## config.mk

```make
export PLATFORM = asap7
export DESIGN_NAME = fifo_rd_stream
export DESIGN_NICKNAME = d
export VERILOG_FILES = /design/src/rtl/fifo_rd_stream.sv
export SDC_FILE = /design/constraint.sdc
export NUM_CORES = 1
export LEC_CHECK = 0
export BUFFER_PORTS_ARGS = -buffer_cell BUFx4_ASAP7_75t_R
export CAP_MARGIN = 5
export CELL_PAD_IN_SITES_DETAIL_PLACEMENT = 1
export CELL_PAD_IN_SITES_GLOBAL_PLACEMENT = 1
export CORE_MARGIN = 2
export CORE_UTILIZATION = 33
export CORNER = TC
export CTS_CLUSTER_SIZE = 24
export DETAILED_ROUTE_END_ITERATION = 7
export PLACE_DENSITY_LB_ADDON = 0.05
export SETUP_SLACK_MARGIN = 50.0
export SYNTH_ARGS = -nofsm -noshare
export SYNTH_HDL_FRONTEND = slang
export SYNTH_SLANG_ARGS = --single-unit
```

## constraint.sdc

```tcl
# times in ps, capacitances in fF
create_clock -name clk -period 460 [get_ports clk]
set_clock_uncertainty 5 [all_clocks]
set_input_delay 69 -clock clk [delete_from_list [all_inputs] [get_ports clk]]
set_output_delay 69 -clock clk [all_outputs]
set_load 5 [all_outputs]
```

## src/rtl/fifo_rd_stream.sv

```systemverilog
// fifo_rd_stream: FIFO read-side client with 2-entry valid/ready output buffer; FIFO_RD_CNT_EN enables the pop counter
module fifo_rd_stream #(
  parameter int DATA_W = 8
) (
  input  logic              clk,
  input  logic              rst,
  input  logic              i_en,
  input  logic              fifo_empty,
  input  logic [DATA_W-1:0] fifo_rddata,
  output logic              fifo_rden,
  output logic              m_valid,
  output logic [DATA_W-1:0] m_data,
  input  logic              m_ready,
  output logic              o_busy,
  output logic [31:0]       o_rd_cnt
);
  typedef enum logic [1:0] {IDLE, RUN, DRAIN} state_t;
  state_t            state_q, state_d;
  logic [1:0]        occ_q, occ_d;
  logic              inflight_q;
  logic [DATA_W-1:0] b0_q, b0_d, b1_q, b1_d;
  logic              pop;
  logic [1:0]        wr_slot;
  logic [2:0]        credit;
  assign pop       = m_valid & m_ready;
  assign m_valid   = occ_q != 2'd0;
  assign m_data    = b0_q;
  assign o_busy    = state_q != IDLE;
  assign credit    = {1'b0, occ_q} + {2'b0, inflight_q} - {2'b0, pop};
  assign wr_slot   = occ_q - {1'b0, pop};
  // reads are gated combinationally so a falling i_en blocks the read in the same cycle
  assign fifo_rden = !rst && state_q == RUN && i_en && !fifo_empty && credit < 3'd2;
  // mode sequencing: DRAIN must empty the pipeline before returning to IDLE
  always_comb begin
    state_d = state_q;
    case (state_q)
      IDLE:    state_d = i_en ? RUN : IDLE;
      RUN:     state_d = i_en ? RUN : DRAIN;
      DRAIN:   state_d = (!inflight_q && occ_q == 2'd0) ? IDLE : DRAIN;
      default: state_d = IDLE;
    endcase
  end
  // head entry shifts out on pop; returning data lands behind whatever remains
  always_comb begin
    b0_d  = pop ? b1_q : b0_q;
    b1_d  = b1_q;
    occ_d = occ_q + {1'b0, inflight_q} - {1'b0, pop};
    if (inflight_q && wr_slot == 2'd0) b0_d = fifo_rddata;
    if (inflight_q && wr_slot != 2'd0) b1_d = fifo_rddata;
  end
  // state, buffer and read-latency tracking registers
  always_ff @(posedge clk) begin
    if (rst) begin
      state_q    <= IDLE;
      occ_q      <= 2'd0;
      inflight_q <= 1'b0;
      b0_q       <= '0;
      b1_q       <= '0;
    end else begin
      state_q    <= state_d;
      occ_q      <= occ_d;
      inflight_q <= fifo_rden;
      b0_q       <= b0_d;
      b1_q       <= b1_d;
    end
  end
`ifdef FIFO_RD_CNT_EN
  logic [31:0] cnt_q;
  // delivered-word counter, wraps naturally
  always_ff @(posedge clk) begin
    if (rst) cnt_q <= '0;
    else if (pop) cnt_q <= cnt_q + 32'd1;
  end
  assign o_rd_cnt = cnt_q;
`else
  assign o_rd_cnt = '0;
`endif
endmodule
```

==> results.cfg, run 1 <==
[run_status]
outcome = finished, final reports clean

[die]
ioPinCount = 56
die_h_um = 11.2
core.rowCount = 26
start_util_pct = 34.1
core_um2 = 50.0
die_w_um = 11.2
die_area_um2 = 125

[global_routing]
grtUsagem4_pct = 2.48
grt_usage_pct = 3.80
grt_max_degree = 21
grt_first_pass_wirelength_um = 598
globalRoute.totalOverflow = 0
m3_usage_pct = 6.92
grt_pass1_vias = 1148
busiest_layer = M2
use_m2_pct = 7.76

[clock_tree]
cts_resized = 0
hold_buffers = 0
cts-root-buf = BUFx2
numCtsBuffers = 3
ctsLongestPathBuffers = 2
cts_tree = built
cts_setup_buffers = 0
cts_sinks = 21
htree_levels = 1
clk_pin_slew_ps = 37
worstSkewPairLatency_ps = 47

[placed_design]
hpwl_um = 317
gp_congestion = 0.500
port-buffer-count = 23

[timing]
relSlewSlack_pct = 74.9
slew_viol_final = 0
tightest_slew_ps = 80.3
rsz0062_at_grt = no
min_period_ps = 358
fmax_mhz = 2790
setup_viol = 0
min_period_over_period_pct = 77.8
tns_ps = 0
hold_viol_final = 0

[power_and_ir_drop]
p_total_uw = 97.4
leakage_uw = 0.0186
peakVddDrop_v = 0.000894
pwr_density_cell_nw_per_um2 = 4880

[setup_path]
crit_family = buffers and inverters
rr_startpoint = inflight_q
path_cells = BUFx3 -> INVx1 -> NAND2x2 -> AND4x2 -> BUFx4
cp-start-kind = flop
crit_start = inflight_q
crit_slowest_cell = DFFHQNx1
worst-path-buf-inv = 3
cp_slowest_stage_delay_ps = 56
path_class = reg -> out
end_kind = output pin
critPathMaxFanout = 20
arrival_ps = 284
crit_required_ps = 386

[detailed_routing]
via_per_inst = 5.16
vias = 1136
first_pass_iters = 2
m4WireLength_um = 45
m3_length_um = 163
antenna_left = 0
wl_per_cell_um = 1.78
wirelength_um = 392
drtIter0Drc = 18
drc_errors = 0
wirelength_m2_um = 155

[hold_path]
min-delay-start = fifo_empty
hp-class = in -> reg

[synthesis]
syn_area_um2 = 17.1
ys_warn_count = 1
avgSynthCellArea_um2 = 0.118
yosysSeqAreaShare_pct = 35.9
synth_cell_types = 23
synthesis.instances = 145
synth-seq-cells = 21

[cells_and_area]
final_nets = 182
final_cell_mix = TIELOx1, BUFx4, DFFHQNx1, INVx1
drive_above_1_share_pct = 30.4
fill_cells = 336
antennaDiodeCount = 0
layout_commonest_cell = TIELOx1
finalCoreUtilization_pct = 39.9
area_growth_pct = 16.8

[run]
max-cap-violations = 0
[metal layers]
| metal | up-vias | part of all wire, % |
|---|---|---|
| M1 | 470 | - |
| M4 | 27 | 11 |
| M7 | - | 0 |
| M6 | 0 | 0 |
| M2 | 566 | 40 |
| M5 | 0 | 6.9 |
| M3 | 73 | 42 |
[synthesized netlist by cell type]
master / n / share of area (%)
XNOR2x2: 1 / 0.94
OAI21x1: 8 / 5.5
OR3x1: 9 / 4.6
BUFx2: 35 / 15
AO32x1: 7 / 4.8
NOR3x1: 1 / 0.94
BUFx3: 1 / 0.51
AND4x1: 1 / 0.60
NAND2x1: 11 / 5.6
BUFx4f: 1 / 0.68
OR2x4: 1 / 0.68
TIELOx1: 1 / 0.26
NAND2x2: 1 / 0.85
OA211x2: 10 / 6.8
INVx1: 12 / 3.1
BUFx6f: 1 / 0.85
AND2x2: 2 / 1.0
AO21x1: 3 / 1.5
AND3x1: 1 / 0.51
AND4x2: 2 / 1.4
OA21x2: 4 / 2.4
NOR2x1: 11 / 5.6
DFFHQNx1: 21 / 36
[cell families after synthesis]
kind of cell / after synthesis / synth area share, %
other cells: 1 / 0.256
xor+xnor: 1 / 0.939
buf+inv: 50 / 20.1
simple gates: 40 / 21.9
flops: 21 / 35.9
compound gates: 32 / 21.0
[final timing paths]
kind                     end  slack, ps  cells after the start
setup reg to reg     b1_q[6]        202                      6
hold reg to reg   state_q[0]         63                      1
hold / removal    inflight_q         42                      3
setup / recovery   fifo_rden        102                      5
[through the flow]
stage,setup slack (ps),instance area (um^2),instances,hold WS [ps]
final,102,19.9,220,41.7
after CTS,99.6,19.9,220,40.4
after global routing,90.8,19.9,220,39.9
after floorplan,166,18.4,176,58.5
after detailed placement,132,19.7,216,62.8
after global placement,133,19.7,216,63.0
[area by class of cell]
type	count	area (um^2)	share of cell area, %
Inverter	12	0.525	2.63
Tie cell	32	1.40	7.02
Clock buffer	4	0.292	1.46
Tap cell	52	1.52	7.60
Timing Repair Buffer	26	2.61	13.1
Multi-Input combinational cell	73	7.48	37.5
Sequential cell	21	6.12	30.7
[where the power goes]
part | switching [uW] | internal (uW)
clock | 16.6 | 8.90
sequential | 0.440 | 54.0
combinational | 13.1 | 4.25
[tightest hold or removal path: stages]
cell    delay (ps)
BUFx4           19
NOR2x1          10
AND4x2          17
[sequential cells by signal, summed over array words and instances (netlist names)]
signal / cells
b1_q: 8
inflight_q: 1
m_data: 8
occ_q: 2
state_q: 2
No activity file was read; power rests on OpenSTA's default activity.
==> inputs of run 2 (changes only) <==
- CORE_UTILIZATION: 33 -> 32
- clock period: 460 -> 300 ps (I/O delays scaled with it)
==> run 2 against run 1 <==
Combinational power up 58%. Final area up 2.7%. Power rose by 67%. Sequential power increased by 53%. Cell count rose by 1.4%. Critical endpoint unchanged. Sequential share of layout area is 0.81 points lower.
==> results.cfg, run 2 (synthesis results as in run 1) <==
[run_status]
outcome = finished, final reports clean

[timing]
tightest_slew_ps = 65.6
min_period_over_period_pct = 89.5
min_period_ps = 268
tns_ps = 0
setup_viol = 0
fmax_mhz = 3730
slew_viol_final = 0
relSlewSlack_pct = 79.5
rsz0062_at_grt = yes
hold_viol_final = 0

[die]
die_area_um2 = 128
start_util_pct = 33.6
core.rowCount = 26
ioPinCount = 56
core_um2 = 50.8
die_h_um = 11.3
die_w_um = 11.3

[run]
max-cap-violations = 0

[clock_tree]
hold_buffers = 0
cts_sinks = 21
clk_pin_slew_ps = 40
ctsLongestPathBuffers = 2
cts-root-buf = BUFx2
worstSkewPairLatency_ps = 49
numCtsBuffers = 3
cts_tree = built
htree_levels = 1

[power_and_ir_drop]
p_int_uw = 114
pwr_density_cell_nw_per_um2 = 7920
switching_power_uw = 48.1
power_frac_comb_pct = 17.0
power_switching_share_pct = 29.7
leakage_uw = 0.0198
power.share.sequential_pct = 51.4
p_total_uw = 162
power_frac_clock_pct = 31.6
peakVddDrop_v = 0.00198

[placed_design]
gp_congestion = 0.531
port-buffer-count = 23
hpwl_um = 335

[setup_path]
end_kind = output pin
worst_r2r_path_depth = 5
cp-start-kind = flop
crit_required_ps = 250
rrSetupSlack_ps = 73
rr_startpoint = occ_q[1]
crit_start = occ_q[1]
r2r-end = m_data[4]
critPathMaxFanout = 4
path_cells = OAI21x1 -> NAND2x2 -> AND4x2 -> BUFx6f
crit_slowest_cell = DFFHQNx1
endpoint = fifo_rden
cp_slowest_stage_delay_ps = 72
arrival_ps = 218
path_class = reg -> out

[detailed_routing]
drc_errors = 0
drtIter0Drc = 12
first_pass_iters = 2
wirelength_um = 425
via_per_inst = 5.27
antenna_left = 0
wl_per_cell_um = 1.91
vias = 1176

[cells_and_area]
final_nets = 185
antennaDiodeCount = 0
area_growth_pct = 20.0
final_cell_mix = TIELOx1, DFFHQNx1, BUFx4, INVx1, NOR2x1
layout_commonest_cell = TIELOx1
drive_above_1_share_pct = 32.2

[global_routing]
grt_usage_pct = 4.07
grt_pass1_vias = 1238
globalRoute.totalOverflow = 0
grt_first_pass_wirelength_um = 642
grt_max_degree = 20

[hold_path]
hp-class = in -> reg
[run 2: how the worst min path moves through the flow]
stage	to	slack, ps	from	depth (start not counted)
after floorplan	state_q[0]	47	i_en	1
after global placement	state_q[0]	63	state_q[1]	1
after detailed placement	state_q[0]	64	state_q[1]	1
after CTS	inflight_q	17	fifo_empty	3
after global routing	state_q[0]	16	i_en	2
final	inflight_q	18	fifo_empty	3
[run 2: area by class of cell]
type	count	area [um^2]
fill	345	30.3
inverter	12	0.525
sequential	21	6.12
timing repair buffer	29	2.96
multi-input combinational	73	7.54
tap	52	1.52
clock buffer	4	0.423
tie	32	1.40
[run 2: per-layer routing]
| layer | share of wire (%) | global-route usage [%] | wire length (um) |
|---|---|---|---|
| M7 | 0 | 0 | 0 |
| M4 | 11 | 2.58 | 46 |
| M2 | 40 | 7.89 | 168 |
| M3 | 42 | 7.57 | 177 |
| M5 | 7.3 | 2.00 | 31 |
| M6 | 0 | 0 | 0 |
[run 2: critical path: cells and delay by family, from the launching register on]
kind                   cells  cell delay, ps
AOI/OAI and AO/OA          1              25
buffers and inverters      1              20
and+or+nand+nor            2              51
DFF                        1              72
[run 2: stage by stage]
stage / setup slack (ps) / cells / util, % / cell area (um^2) / hold slack (ps)
after floorplan: 29.7 / 176 / - / 18.4 / 46.7
after global placement: 58.0 / 217 / 38.9 / 19.7 / 63.2
after detailed placement: 57.0 / 217 / 38.9 / 19.7 / 63.8
after CTS: 28.8 / 223 / 40.3 / 20.5 / 16.7
after global routing: 21.5 / 223 / 40.3 / 20.5 / 15.8
final: 31.6 / 223 / 40.3 / 20.5 / 17.5
[run 2: timing repair]
item,in CTS,in global routing
gates resized for setup,4,1
pin swaps,2,2
setup buffers,2,0
setup endpoints to repair,2,2
[run 2: power groups by stage]
| stage | Clock, uW | Combinational (uW) | Sequential, uW |
|---|---|---|---|
| finish | 51.2 | 27.5 | 83.4 |
| global route | 54.5 | 28.9 | 83.5 |
| CTS | 52.3 | 26.9 | 83.4 |
| detailed placement | 0 | 26.6 | 87.3 |
| global placement | 0 | 26.4 | 87.3 |
| floorplan | 0 | 27.0 | 87.2 |
==> inputs of run 3 (changes only) <==
==> constraint.sdc (replaced) <==
# times in ps, capacitances in fF
create_clock -name clk -period 300 [get_ports clk]
set_clock_uncertainty 5 [all_clocks]
set_input_delay 60 -clock clk [delete_from_list [all_inputs] [get_ports clk]]
set_output_delay 60 -clock clk [all_outputs]
set_load 5 [all_outputs]
==> run 3 against run 2 <==
Critical endpoint unchanged. Sequential share of layout area fell by 0.19 points. Clock power fell by 23%. Largest power group unchanged. Clock-buffer cell count did not move.
==> results.cfg, run 3 (synthesis results as in run 1) <==
[timing]
min_period_ps = 277
rsz0062_at_grt = yes
min_period_over_period_pct = 92.2
slew_viol_final = 0
relSlewSlack_pct = 80.3
fmax_mhz = 3620
tns_ps = 0
hold_viol_final = 0
tightest_slew_ps = 63.1
setup_viol = 0

[clock_tree]
worstSkewPairLatency_ps = 48
clk_pin_slew_ps = 37
htree_levels = 1
ctsLongestPathBuffers = 2
numCtsBuffers = 3
cts_sinks = 21
cts_tree = built
hold_buffers = 0
cts-root-buf = BUFx2

[cells_and_area]
area_growth_pct = 20.8
final_cell_mix = TIELOx1, DFFHQNx1, BUFx4, INVx1, NOR2x1
final_nets = 188
antennaDiodeCount = 0
drive_above_1_share_pct = 33.3
fill_cells = 348
fin_cells = 226
layout_commonest_cell = TIELOx1

[detailed_routing]
drtIter0Drc = 23
via_per_inst = 5.33
antenna_left = 0
first_pass_iters = 3
wl_per_cell_um = 1.78
drc_errors = 0
wirelength_um = 403
vias = 1205

[setup_path]
cp_slowest_stage_delay_ps = 68
end_kind = output pin
rrSetupSlack_ps = 70
crit_slowest_cell = DFFHQNx1
worst-path-buf-inv = 1
critPathMaxFanout = 3
path_class = reg -> out
cp-start-kind = flop
crit_family = flip-flops
arrival_ps = 212
path_cells = OAI21x1 -> NAND2x2 -> AND4x2 -> BUFx6f
crit_required_ps = 235

[die]
die_h_um = 11.3
die_area_um2 = 128
core.rowCount = 26
core_um2 = 50.8
die_w_um = 11.3
start_util_pct = 33.6
ioPinCount = 56

[power_and_ir_drop]
pwr_density_cell_nw_per_um2 = 7300
peakVddDrop_v = 0.00142
leakage_uw = 0.0202

[hold_path]
hp-class = in -> reg

[global_routing]
grt_pass1_vias = 1212
grt_max_degree = 20
globalRoute.totalOverflow = 0
grt_usage_pct = 3.87
grt_first_pass_wirelength_um = 615

[placed_design]
hpwl_um = 323
dp.cells = 217
gp_congestion = 0.529
port-buffer-count = 23

[run]
max-cap-violations = 0

[run_status]
outcome = finished, final reports clean
## run 3: through the flow
step                      total power (uW)  cell area [um^2]  hold WS [ps]  worst slack, ps  util [%]
after floorplan                        114              18.4          58.5             14.7         -
after global placement                 114              19.7          63.4             27.9      38.9
after detailed placement               114              19.7          61.8             28.1      38.9
after CTS                              151              20.1          30.5             7.81      39.5
after global routing                   155              20.6          28.8             13.1      40.6
final                                  150              20.6          32.4             23.4      40.6
## run 3: what timing repair did
| item | in CTS | in global routing |
|---|---|---|
| gates resized for setup | 2 | 3 |
| pin swaps | 2 | 3 |
| setup buffers | 0 | 5 |
| endpoints found under the setup margin | 2 | 2 |
| gates cloned | 0 | 0 |
## run 3: tightest hold or removal path: cells and delay by family
kind          cells  cell delay [ps]
simple gates      2               26
buf+inv           1               19
## run 3: layout make-up
class                   instances  area (um^2)  area share [%]
well taps                      52         1.52            7.36
clock buffers                   4        0.292            1.41
flip-flops and latches         21         6.12            29.7
repair buffers                 32         3.22            15.6
tie cells                      32         1.40            6.79
inverters                      12        0.525            2.55
multi-input cells              73         7.54            36.6
## run 3: path summary, 6_finish.rpt
path               from         end  cells after the start
max            occ_q[1]   fifo_rden                      4
min reg2reg  state_q[1]  state_q[0]                      1
max reg2reg    occ_q[1]   m_data[2]                      6
min          fifo_empty  inflight_q                      3
## run 3: layer usage
metal	global-route usage (%)	wire (um)	vias to the layer above
M7	0	0	-
M4	2.81	53	27
M3	6.64	165	76
M6	0	0	0
M2	7.69	154	620
M1	-	-	482
M5	2.10	29	0
## run 3: power by group
| group | total (uW) | leakage, uW | switching (uW) | internal [uW] |
|---|---|---|---|---|
| Clock | 39.4 | 0.000273 | 25.8 | 13.6 |
| Combinational | 27.6 | 0.0153 | 20.5 | 7.09 |
| Sequential | 83.5 | 0.00460 | 0.632 | 82.8 |
| Total | 150 | 0.0202 | 46.9 | 104 |
